[config.mk]
export PLATFORM = asap7
export DESIGN_NAME = hdmi_audio_tone_gen_flat
export DESIGN_NICKNAME = d
export VERILOG_FILES = /design/src/rtl/hdmi_audio_tone_gen_if.sv /design/src/rtl/hdmi_audio_tone_gen.sv /design/src/flat_wrapper.sv
export SDC_FILE = /design/constraint.sdc
export NUM_CORES = 1
export LEC_CHECK = 0
export ABC_AREA = 1
export BUFFER_PORTS_ARGS = -buffer_cell BUFx2_ASAP7_75t_R
export CAP_MARGIN = 20
export CORE_MARGIN = 2
export CORE_UTILIZATION = 25
export CORNER = WC
export DETAILED_ROUTE_END_ITERATION = 16
export GPL_TIMING_DRIVEN = 0
export SLEW_MARGIN = 10
export SYNTH_ARGS = -nofsm -noshare
export SYNTH_HDL_FRONTEND = slang
export SYNTH_SLANG_ARGS = --single-unit
[constraint.sdc]
# times in ps, capacitances in fF
create_clock -name clk_pixel -period 550 [get_ports clk_pixel]
set_input_delay 110 -clock clk_pixel [delete_from_list [all_inputs] [get_ports clk_pixel]]
set_output_delay 110 -clock clk_pixel [all_outputs]
set_load 1 [all_outputs]
[src/rtl/hdmi_audio_tone_gen_if.sv]
// hdmi_audio_tone_gen_if: tone configuration in, sample strobe/valid/words out.
interface hdmi_audio_tone_gen_if #(
  parameter int BIT_WIDTH   = 16,
  parameter int CHANNELS    = 2,
  parameter int PHASE_WIDTH = 24
);
  logic                            enable;
  logic [CHANNELS*PHASE_WIDTH-1:0] tone_step;
  logic [CHANNELS*2-1:0]           tone_mode;
  logic [CHANNELS*4-1:0]           tone_atten;
  logic                            sample_strobe;
  logic                            sample_valid;
  logic [CHANNELS*BIT_WIDTH-1:0]   audio_sample_word;
  modport master (
    output enable, tone_step, tone_mode, tone_atten,
    input  sample_strobe, sample_valid, audio_sample_word
  );
  modport slave (
    input  enable, tone_step, tone_mode, tone_atten,
    output sample_strobe, sample_valid, audio_sample_word
  );
endinterface

[src/rtl/hdmi_audio_tone_gen.sv]
// hdmi_audio_tone_gen: fractional-NCO sample strobe plus per-channel saw/square/triangle tone synthesis.
module hdmi_audio_tone_gen #(
  parameter int CLK_HZ      = 25_200_000,
  parameter int AUDIO_RATE  = 48000,
  parameter int BIT_WIDTH   = 16,
  parameter int CHANNELS    = 2,
  parameter int PHASE_WIDTH = 24
) (
  input logic                   clk_pixel,
  input logic                   reset_n,
  hdmi_audio_tone_gen_if.slave  bus
);
  localparam int AW = $clog2(CLK_HZ) + 1;
  localparam int W  = BIT_WIDTH;
  localparam int PW = PHASE_WIDTH;
  localparam logic [W-1:0] MSB = {1'b1, {(W-1){1'b0}}};
  localparam logic [W-1:0] MAX = ~MSB;
  if (AUDIO_RATE <= 0 || AUDIO_RATE >= CLK_HZ || W < 4 || CHANNELS < 1 || PW < W + 1) begin : g_bad_params
    $error("hdmi_audio_tone_gen: illegal parameter combination");
  end
  logic [AW-1:0] r_acc;
  logic [AW:0]   w_sum;
  logic          w_wrap;
  logic          r_strobe;
  logic          r_valid;
  assign w_sum  = {1'b0, r_acc} + (AW+1)'(AUDIO_RATE);
  assign w_wrap = w_sum >= (AW+1)'(CLK_HZ);
  // A strobe already issued still yields its valid even if enable drops.
  always_ff @(posedge clk_pixel or negedge reset_n) begin
    if (!reset_n) begin
      r_acc    <= '0;
      r_strobe <= 1'b0;
      r_valid  <= 1'b0;
    end else begin
      r_acc    <= bus.enable ? AW'(w_wrap ? w_sum - (AW+1)'(CLK_HZ) : w_sum) : '0;
      r_strobe <= bus.enable & w_wrap;
      r_valid  <= r_strobe;
    end
  end
  assign bus.sample_strobe = r_strobe;
  assign bus.sample_valid  = r_valid;
  for (genvar c = 0; c < CHANNELS; c++) begin : g_ch
    logic [PW-1:0] r_phase;
    logic [W-1:0]  r_word;
    logic [W-1:0]  w_u;
    logic [W-1:0]  w_raw;
    logic [W-1:0]  w_shift;
    logic [1:0]    w_mode;
    logic [3:0]    w_atten;
    logic          w_msb;
    assign w_mode  = bus.tone_mode[c*2 +: 2];
    assign w_atten = bus.tone_atten[c*4 +: 4];
    assign w_msb   = r_phase[PW-1];
    assign w_u     = r_phase[PW-2 -: W];
    assign w_raw   = w_mode == 2'd0 ? r_phase[PW-1 -: W] ^ MSB :
                     w_mode == 2'd1 ? (w_msb ? MSB : MAX) :
                     w_mode == 2'd2 ? (w_msb ? ~w_u : w_u) ^ MSB : '0;
    assign w_shift = $signed(w_raw) >>> w_atten;
    always_ff @(posedge clk_pixel or negedge reset_n) begin
      if (!reset_n) begin
        r_phase <= '0;
        r_word  <= '0;
      end else begin
        r_phase <= !bus.enable ? '0 : r_strobe ? r_phase + bus.tone_step[c*PW +: PW] : r_phase;
        if (r_strobe) r_word <= w_shift;
      end
    end
    assign bus.audio_sample_word[c*W +: W] = r_word;
  end
endmodule
[src/flat_wrapper.sv]
// flat-port wrapper written by rule: the top's interface ports become plain ports
module hdmi_audio_tone_gen_flat 
#(
  parameter int CLK_HZ      = 25_200_000,
  parameter int AUDIO_RATE  = 48000,
  parameter int BIT_WIDTH   = 16,
  parameter int CHANNELS    = 2,
  parameter int PHASE_WIDTH = 24
)
  (clk_pixel, reset_n, bus_enable, bus_tone_step, bus_tone_mode, bus_tone_atten, bus_sample_strobe, bus_sample_valid, bus_audio_sample_word);
  hdmi_audio_tone_gen_if #(.BIT_WIDTH(BIT_WIDTH), .CHANNELS(CHANNELS), .PHASE_WIDTH(PHASE_WIDTH)) bus_i ();
  input logic clk_pixel;
  input logic reset_n;
  input wire logic [$bits(bus_i.enable)-1:0] bus_enable;
  input wire logic [$bits(bus_i.tone_step)-1:0] bus_tone_step;
  input wire logic [$bits(bus_i.tone_mode)-1:0] bus_tone_mode;
  input wire logic [$bits(bus_i.tone_atten)-1:0] bus_tone_atten;
  output wire logic [$bits(bus_i.sample_strobe)-1:0] bus_sample_strobe;
  output wire logic [$bits(bus_i.sample_valid)-1:0] bus_sample_valid;
  output wire logic [$bits(bus_i.audio_sample_word)-1:0] bus_audio_sample_word;
  assign bus_i.enable = bus_enable;
  assign bus_i.tone_step = bus_tone_step;
  assign bus_i.tone_mode = bus_tone_mode;
  assign bus_i.tone_atten = bus_tone_atten;
  assign bus_sample_strobe = bus_i.sample_strobe;
  assign bus_sample_valid = bus_i.sample_valid;
  assign bus_audio_sample_word = bus_i.audio_sample_word;
  hdmi_audio_tone_gen #(.CLK_HZ(CLK_HZ), .AUDIO_RATE(AUDIO_RATE), .BIT_WIDTH(BIT_WIDTH), .CHANNELS(CHANNELS), .PHASE_WIDTH(PHASE_WIDTH)) u_core (.clk_pixel(clk_pixel), .reset_n(reset_n), .bus(bus_i));
endmodule
==> impl_metrics.toml, run 1 <==
[clocking]
cts_made_buffers = 9
hold_buffers = 0
clkSlewWorstSetupHoldPaths_ps = 30
clockBufferDepth = 2
tritoncts = "done"
clk_latency_ps = 85
cts_sinks = 101
htreeDepth = 3
cts_root_buf = "BUFx8"

[run_status]
violations = "negative setup slack"
status = "finished with violations"

[timing]
worst_slack_ps = -35.80
max_freq_mhz = 1707
slew_headroom = 0.4518
drv_slew = 0
fin_tns_setup_ps = -555.4
period_needed_ps = 585.8
rsz0062_at_grt = "yes"
finClkSkew_ps = 6.765
setup-violations-final = 22
hold_viol = 0
worst_pin_slew_ps = 175.4
post-route-period-util = 1.065

[final_layout]
mostFrequentLayoutCells = "INVx1, BUFx2, NAND2x1, OAI21x1"
post-route-util = 0.2977
multi_input_area_um2 = 105.0
layout-drive-gt1-share = 0.3259
area.sequential_um2 = 38.29
final_common_cell = "INVx1"
syn_to_final_growth_pct = 17.53
antenna_cells = 0
final_cells = 1804
nFillCells = 2915
final_nets = 1683

[power_and_ir_drop]
leakagePower_nw = 2194
pwr-share-clk = 0.229
combPwrFrac = 0.527
peakVddDrop_uv = 1749
powerDensity_nw_per_um2 = 2772
switching_share = 0.4166
p_sw_mw = 0.2139
p_int_mw = 0.2974
p_seq_frac = 0.244

[synth]
ys_seq_elements = 101
ys_seq_area_frac = 0.2429
yosysWarnings = 1
netlist_area_um2 = 157.6
syn_area_per_cell_um2 = 0.1191
synth.distinct_cells = 38
syn_inst = 1324

[drt]
avgRoutedWirePerCell_um = 2.152
drtIter0Drc = 255
antenna_left = 0
wl_mm = 3.882
route.detailed.drc = 0
drt-vias-per-instance = 6.666
vias = 12030
drt_first_pass_iters = 4

[floorplan]
core_area_um2 = 622.4
start_util = 0.2533
die_y_um = 29.11
row_count = 92
die-area_um2 = 847.4
io_pins = 97
die_w_um = 29.11

[worst_setup_path]
critPathKind = "reg -> reg"
r2r-start = "u_core.r_acc[7]"
cp_max_fo = 5
crit_chain = "NAND2x1 -> OAI21x1 -> AOI21x1 -> BUFx3 -> XOR2x2 -> OAI21x1 -> NOR2x1 -> INVx1 -> NOR2x1 -> AOI21x1 -> BUFx6f -> NAND2x2 -> NAND2x1 -> AOI21x1"
endpoint_kind = "register"
arrival_ps = 633
timing.rr.end = "u_core.r_acc[22]"
start_kind = "register"
worst_path_largest_cell_delay_ps = 107
slowest_stage = "DFFASRHQNx1"
path_common_cell = "AOI21x1"
rr_worst_depth = 14
r2r_slack_ps = -36
critPathLaunch = "u_core.r_acc[7]"
crit_required_ps = 597

[place]
globalplace.congestion = 0.5730
placed_cells = 1700
io_buffers = 89
dpl.hpwl_mm = 3.194

[grt]
grt_util_m3 = 0.1007
grt_util_all_layers = 0.05423
grt_max_degree = 34
grt_use_m4 = 0.01726
top_usage_layer = "M2"
grt_pass1_wl_mm = 5.893
grt_pass1_vias = 10970
grtUsagem2 = 0.1310
grt.overflow.total = 0

[min_path]
hp-class = "in -> async"

[run]
maxCapViolCount = 0
-- cells by family after synthesis --
family	synth area share
flip-flops	0.2429
AO/OA/AOI/OAI	0.3027
adder cells (fa/ha/maj)	0.009341
buffers and inverters	0.09388
other	0.0002775
XOR/XNOR	0.1068
AND/OR/NAND/NOR	0.2441
-- state kept, by name, indices dropped and copies added (netlist names) --
name                      cells
u_core.r_acc                 19
u_core.bus.sample_strobe      1
u_core.bus.sample_valid       1
u_core.g_ch.r_word           32
u_core.g_ch.r_phase          48
-- what timing repair did --
action / CTS / global route
endpoints found under the setup margin: 47 / 59
pin swaps: 57 / 50
hold endpoints to repair: 0 / 0
setup buffers: 48 / 44
gates cloned: 0 / 2
gates resized for setup: 15 / 18
-- worst max-delay path by stage --
stage,to,slack [ps],cells after the start
2_1_floorplan,u_core.r_acc[7],-69,12
5_1_grt,u_core.r_acc[22],-52,14
4_1_cts,u_core.r_acc[21],-30,13
3_5_place_dp,u_core.r_acc[10],-131,13
3_3_place_gp,u_core.r_acc[21],-127,13
6_report,u_core.r_acc[22],-36,14
-- critical path, delay by kind of cell (launching register included) --
family                 cells  cell delay, ps
AO/OA/AOI/OAI              5             166
buffers and inverters      3             101
AND/OR/NAND/NOR            5             119
XOR/XNOR                   1              53
flip-flops                 1             107
-- Yosys cell counts --
| library cell | count | area (um^2) |
|---|---|---|
| INVx1 | 223 | 9.754 |
| NAND2x1 | 153 | 13.38 |
| OAI21x1 | 107 | 12.48 |
| DFFASRHQNx1 | 101 | 38.29 |
| AOI21x1 | 99 | 11.55 |
| AND2x2 | 90 | 7.873 |
| NOR2x1 | 87 | 7.611 |
| AO21x1 | 86 | 7.523 |
| XOR2x2 | 64 | 10.26 |
| BUFx2 | 50 | 3.645 |
| XNOR2x2 | 41 | 6.576 |
| OA21x2 | 40 | 4.082 |
| AO221x1 | 26 | 3.791 |
| NAND3x1 | 20 | 3.208 |
| AO22x1 | 17 | 2.231 |
| NOR3x1 | 16 | 2.566 |
| OAI22x1 | 16 | 2.333 |
| AND3x1 | 15 | 1.312 |
| AOI22x1 | 13 | 1.895 |
| OR3x1 | 10 | 0.8748 |
| OR2x2 | 7 | 0.6124 |
| AO32x1 | 5 | 0.5832 |
| MAJx2 | 5 | 0.6561 |
| BUFx3 | 4 | 0.3499 |
| FAx1 | 4 | 0.8165 |
| OA211x2 | 4 | 0.4666 |
| AND4x1 | 3 | 0.3062 |
| AOI221x1 | 3 | 0.6124 |
| BUFx6f | 3 | 0.4374 |
| NOR2x2 | 3 | 0.4374 |
| NAND2x2 | 2 | 0.2916 |
| AOI211x1 | 1 | 0.1750 |
| BUFx12f | 1 | 0.2624 |
| BUFx4 | 1 | 0.1021 |
| INVx2 | 1 | 0.05832 |
| INVx4 | 1 | 0.08748 |
| INVx5 | 1 | 0.1021 |
| TIEHIx1 | 1 | 0.04374 |
-- power groups by stage --
stage / sequential, mW / combinational (mW) / clock (mW)
floorplan: 0.128 / 0.206 / 0
global placement: 0.129 / 0.235 / 0
detailed placement: 0.129 / 0.239 / 0
CTS: 0.125 / 0.255 / 0.122
global route: 0.126 / 0.284 / 0.127
finish: 0.125 / 0.271 / 0.118
-- per-stage QoR --
| stage | setup WS (ps) | area [um^2] | power (mW) | hold slack (ps) |
|---|---|---|---|---|
| floorplan | -68.54 | 162.2 | 0.3333 | 78.93 |
| global placement | -126.9 | 174.1 | 0.3640 | 80.91 |
| detailed placement | -131.0 | 175.1 | 0.3676 | 82.84 |
| CTS | -29.95 | 181.5 | 0.5017 | 20.89 |
| global route | -51.69 | 185.3 | 0.5369 | 19.03 |
| finish | -35.80 | 185.3 | 0.5136 | 25.91 |
-- area by class of cell --
class                           count  area share
Clock inverter                      4    0.002125
Inverter                          226     0.05493
Tap cell                          184     0.02896
Timing Repair Buffer              183     0.08051
Timing Repair inverter              1   0.0002361
Multi-Input combinational cell    937      0.5669
Sequential cell                   101      0.2067
Tie cell                          101     0.02385
Clock buffer                       11    0.009994
Buffer                             56     0.02589
-- routing by layer --
metal / vias up / routed length [um] / part of all wire
M1: 4769 / - / -
M2: 6711 / 1690 / 0.44
M3: 477 / 1761 / 0.45
M4: 68 / 295 / 0.076
M5: 0 / 135 / 0.035
M6: 0 / 0 / 0
M7: - / 0 / 0
(Power assumes the default switching activity.)
==> run 2, diff against run 1 <==
Settings changed: ABC_CLOCK_PERIOD_IN_PS set to 592, SKIP_CTS_REPAIR_TIMING set to 1.
Clock period 550 ps to 592 ps, I/O delays scaled along.
==> run 2 against run 1 <==
  * The run still ends with negative setup slack unresolved
  * Routed wire length grew 0.49%
  * Count of clock-buffer cells in the layout is the same
  * Critical path depth shrank 1
  * Largest cell class unchanged
==> impl_metrics.toml, run 2 (same netlist as run 1, synthesis figures left out) <==
[floorplan]
core_area_um2 = 622.4
row_count = 92
io_pins = 97
die_y_um = 29.11
die_w_um = 29.11
start_util = 0.2533
die-area_um2 = 847.4

[worst_setup_path]
crit_path_end = "u_core.r_acc[18]"
crit_family = "simple AND/OR/NAND/NOR gates"
cp_num_cells = 13
start_kind = "register"
path_common_cell = "AOI21x1"
cp_max_fo = 5
r2r-start = "u_core.r_acc[8]"
endpoint_kind = "register"
crit_required_ps = 644
arrival_ps = 653
critPathKind = "reg -> reg"
critPathBufInv = 2
rr_worst_depth = 13
crit_chain = "NAND2x1 -> OAI21x1 -> AOI21x1 -> BUFx3 -> NAND2x2 -> XOR2x2 -> NOR2x2 -> NAND2x1 -> NOR2x1 -> AOI21x1 -> BUFx3 -> AOI21x1 -> NOR3x1"
worst_path_largest_cell_delay_ps = 113
r2r_slack_ps = -9
slowest_stage = "DFFASRHQNx1"
critPathLaunch = "u_core.r_acc[8]"
timing.rr.end = "u_core.r_acc[18]"

[power_and_ir_drop]
peakVddDrop_uv = 2072
p_total_mw = 0.4888
powerDensity_nw_per_um2 = 2641
leakagePower_nw = 2171

[timing]
finClkSkew_ps = 6.091
rsz0062_at_grt = "yes"
setup-violations-final = 15
max_freq_mhz = 1664
drv_slew = 0
slew_headroom = 0.4564
hold_viol = 0
worst_slack_ps = -9.059
period_needed_ps = 601.1
worst_pin_slew_ps = 174.0
holdWs_ps = 36.98
post-route-period-util = 1.015

[grt]
grt_util_all_layers = 0.05390
grt.overflow.total = 0
grt_pass1_wl_mm = 5.876
grt_pass1_vias = 10750
grt_max_degree = 40

[place]
placed_cells = 1699
globalplace.congestion = 0.5491
io_buffers = 89
dpl.hpwl_mm = 3.199

[final_layout]
final_common_cell = "INVx1"
mostFrequentLayoutCells = "INVx1, BUFx2, NAND2x1, OAI21x1"
antenna_cells = 0
layout-drive-gt1-share = 0.3244
post-route-util = 0.2974
syn_to_final_growth_pct = 17.43
reg_top3 = "u_core.g_ch.r_phase x48, u_core.g_ch.r_word x32, u_core.r_acc x19"
final_cells = 1793
largest_reg_flops = 48
final_nets = 1671
top_register = "u_core.g_ch.r_phase"

[clocking]
htreeDepth = 3
tritoncts = "done"
cts_made_buffers = 9
clkSlewWorstSetupHoldPaths_ps = 32
clockBufferDepth = 2
clk_latency_ps = 86
cts_root_buf = "BUFx8"
cts_sinks = 101

[run]
maxCapViolCount = 0

[drt]
route.detailed.drc = 0
wl_mm = 3.901
avgRoutedWirePerCell_um = 2.176
vias = 12080
drt-vias-per-instance = 6.738
drt_first_pass_iters = 4
antenna_left = 0
drtIter0Drc = 221

[min_path]
hp-class = "in -> async"

[run_status]
violations = "negative setup slack"
status = "finished with violations"
-- run 2: changes by cell type in the layout (fill, tap and decap cells not counted), moves of 2 or more --
cell	delta
AO22x2	+2
NAND3x1	-5
BUFx3	+4
AO22x1	-2
INVx2	-2
NAND3x2	+5
BUFx2	-15
-- run 2: worst min path at each step --
stage / cells past startpoint / to / slack (ps)
after global placement: 1 / u_core.g_ch[0].r_phase[2] / 82
after floorplan: 1 / u_core.g_ch[0].r_phase[2] / 79
after detailed placement: 1 / u_core.g_ch[0].r_phase[2] / 83
after CTS: 1 / u_core.g_ch[0].r_word[10] / 33
after global routing: 1 / u_core.g_ch[0].r_word[10] / 30
final: 1 / u_core.g_ch[0].r_word[6] / 37
-- run 2: cell type report --
class,instances,area (um^2)
fill,2878,437.3
multi-input combinational,937,105.6
sequential,101,38.29
timing repair buffer,168,13.53
inverter,226,10.15
tap,184,5.365
buffer,59,5.088
tie,101,4.418
clock buffer,11,1.852
clock inverter,5,0.7290
timing repair inverter,1,0.08748
-- run 2: through the flow --
| stage | setup WS [ps] | setup TNS (ps) | cell area (um^2) |
|---|---|---|---|
| 2_1_floorplan | -26.54 | -255.0 | 162.2 |
| 3_3_place_gp | -79.54 | -1489 | 174.0 |
| 3_5_place_dp | -86.14 | -1668 | 174.7 |
| 4_1_cts | -90.17 | -1377 | 177.3 |
| 5_1_grt | -26.64 | -449.4 | 185.1 |
| 6_report | -9.059 | -87.92 | 185.1 |
-- run 2: layer usage --
metal,track usage,up-vias,routed length (um)
M7,0,-,0
M2,0.1318,6775,1687
M4,0.02277,64,358
M3,0.09588,500,1733
M1,-,4742,-
M6,0,0,0
M5,0.01421,0,122
-- run 2: power by group --
| group | internal [mW] | leakage (nW) | switching (mW) |
|---|---|---|---|
| logic | 0.119 | 1920 | 0.137 |
| clock network | 0.0518 | 43.6 | 0.0630 |
| registers | 0.110 | 208 | 0.00562 |
| total | 0.281 | 2170 | 0.205 |
-- run 2: worst register-to-register path: cells and delay by family (launching register included) --
kind | cells | stage delay [ps]
xor+xnor | 1 | 67
compound gates | 4 | 146
flops | 1 | 113
simple gates | 6 | 150
buf+inv | 2 | 92
==> run 3, diff against run 2 <==
Settings changed: CORE_ASPECT_RATIO set to 0.75.
==> run 3 against run 2 <==
  * The run still ends with negative setup slack unresolved
  * Core utilization up 0.25 points
  * Sequential power about the same
  * Via count down 0.32%
  * Total power about the same
  * Fmax up 0.40%
  * Sequential cell count unchanged
  * Largest power group unchanged
  * Highest routed layer unchanged
==> impl_metrics.toml, run 3 (same netlist as run 1, synthesis figures left out) <==
[run_status]
status = "finished with violations"
violations = "negative setup slack"

[worst_setup_path]
timing.rr.end = "u_core.r_acc[13]"
crit_required_ps = 646
endpoint_kind = "register"
rr_worst_depth = 13
cp_max_fo = 5
start_kind = "register"
arrival_ps = 653
critPathKind = "reg -> reg"
r2r-start = "u_core.r_acc[7]"
r2r_slack_ps = -7

[place]
dp_slack_ps = -93.14
dpl.hpwl_mm = 3.212
globalplace.congestion = 0.5788
io_buffers = 89

[grt]
grt_util_m3 = 0.08775
grt.overflow.total = 0
grtUsagem2 = 0.1434
grt_use_m4 = 0.02226
grt_max_degree = 39
top_usage_layer = "M2"
grt_pass1_wl_mm = 5.864
grt_util_all_layers = 0.05438
grt_pass1_vias = 10630

[final_layout]
final_common_cell = "INVx1"
layout-drive-gt1-share = 0.3225
antenna_cells = 0
syn_to_final_growth_pct = 17.25
largest_reg_flops = 48
nFillCells = 2882
final_nets = 1656
post-route-util = 0.2999
mostFrequentLayoutCells = "INVx1, BUFx2, NAND2x1, OAI21x1"
top_register = "u_core.g_ch.r_phase"
reg_top3 = "u_core.g_ch.r_phase x48, u_core.g_ch.r_word x32, u_core.r_acc x19"

[clocking]
clockBufferDepth = 2
clkSlewWorstSetupHoldPaths_ps = 30
cts_made_buffers = 9
cts_sinks = 101
clk_latency_ps = 88
tritoncts = "done"
htreeDepth = 3
cts_root_buf = "BUFx8"

[power_and_ir_drop]
peakVddDrop_uv = 1408
powerDensity_nw_per_um2 = 2645
leakagePower_nw = 2149

[drt]
drt-vias-per-instance = 6.720
antenna_left = 0
drt_first_pass_iters = 4
route.detailed.drc = 0
avgRoutedWirePerCell_um = 2.181
wl_mm = 3.908
vias = 12040
drtIter0Drc = 193

[floorplan]
die_w_um = 33.00
core_area_um2 = 616.2
die-area_um2 = 849.5
row_count = 79
die_y_um = 25.75
io_pins = 97
start_util = 0.2558

[run]
maxCapViolCount = 0

[timing]
period_needed_ps = 598.6
worst_pin_slew_ps = 178.7
hold_viol = 0
worst_slack_ps = -6.639
rsz0062_at_grt = "yes"
finClkSkew_ps = 7.623
post-route-period-util = 1.011
setup-violations-final = 5
drv_slew = 0
slew_headroom = 0.4417
max_freq_mhz = 1670

[min_path]
hp-class = "in -> async"
==> run 3: metrics by stage <==
| step | area (um^2) | cells | total power [mW] | hold WS, ps | setup TNS, ps |
|---|---|---|---|---|---|
| 6_report | 184.8 | 1792 | 0.4889 | 39.97 | -9.728 |
| 4_1_cts | 177.6 | 1729 | 0.4539 | 41.03 | -1508 |
| 3_3_place_gp | 174.4 | 1711 | 0.3384 | 82.71 | -1541 |
| 2_1_floorplan | 162.2 | 1424 | 0.3096 | 78.94 | -255.0 |
| 5_1_grt | 184.8 | 1792 | 0.5098 | 37.23 | -372.2 |
| 3_5_place_dp | 175.1 | 1713 | 0.3417 | 83.13 | -1692 |
==> run 3: final cells by class <==
cell class | count | area (um^2) | area share
clock buffer | 12 | 1.895 | 0.01025
sequential | 101 | 38.29 | 0.2071
buffer | 59 | 5.118 | 0.02769
inverter | 226 | 10.18 | 0.05506
timing repair buffer | 154 | 12.58 | 0.06808
tie | 101 | 4.418 | 0.02390
multi-input combinational | 937 | 106.0 | 0.5735
clock inverter | 4 | 0.5832 | 0.003155
tap | 198 | 5.774 | 0.03124
==> run 3: critical path, cell delays in order, from the launching register on <==
cell         delay [ps]
DFFASRHQNx1         112
NAND2x1              41
OAI21x1              36
BUFx3                39
AO21x1               37
NAND2x1              28
NOR2x2               27
OAI21x1              49
NOR3x2               42
AOI21x1              29
BUFx6f               37
BUFx4f               35
NOR3x1               26
NOR3x1               25
==> run 3: power by group <==
part           internal (mW)  switching, mW
combinational          0.120          0.139
clock                 0.0506         0.0605
sequential             0.110        0.00580
==> run 3: how the worst max path moves through the flow <==
stage                     from                to  slack [ps]  cells after the start
2_1_floorplan  u_core.r_acc[7]   u_core.r_acc[7]         -27                     12
3_3_place_gp   u_core.r_acc[7]  u_core.r_acc[21]         -87                     13
3_5_place_dp   u_core.r_acc[7]  u_core.r_acc[21]         -93                     13
4_1_cts        u_core.r_acc[7]  u_core.r_acc[21]         -98                     13
5_1_grt        u_core.r_acc[7]  u_core.r_acc[13]         -26                     13
6_report       u_core.r_acc[7]  u_core.r_acc[13]          -7                     13
==> run 3: per-layer routing <==
layer	part of all wire	wire, um
M5	0.030	118
M4	0.099	386
M3	0.41	1600
M2	0.46	1804
M7	0	0
M6	0	0
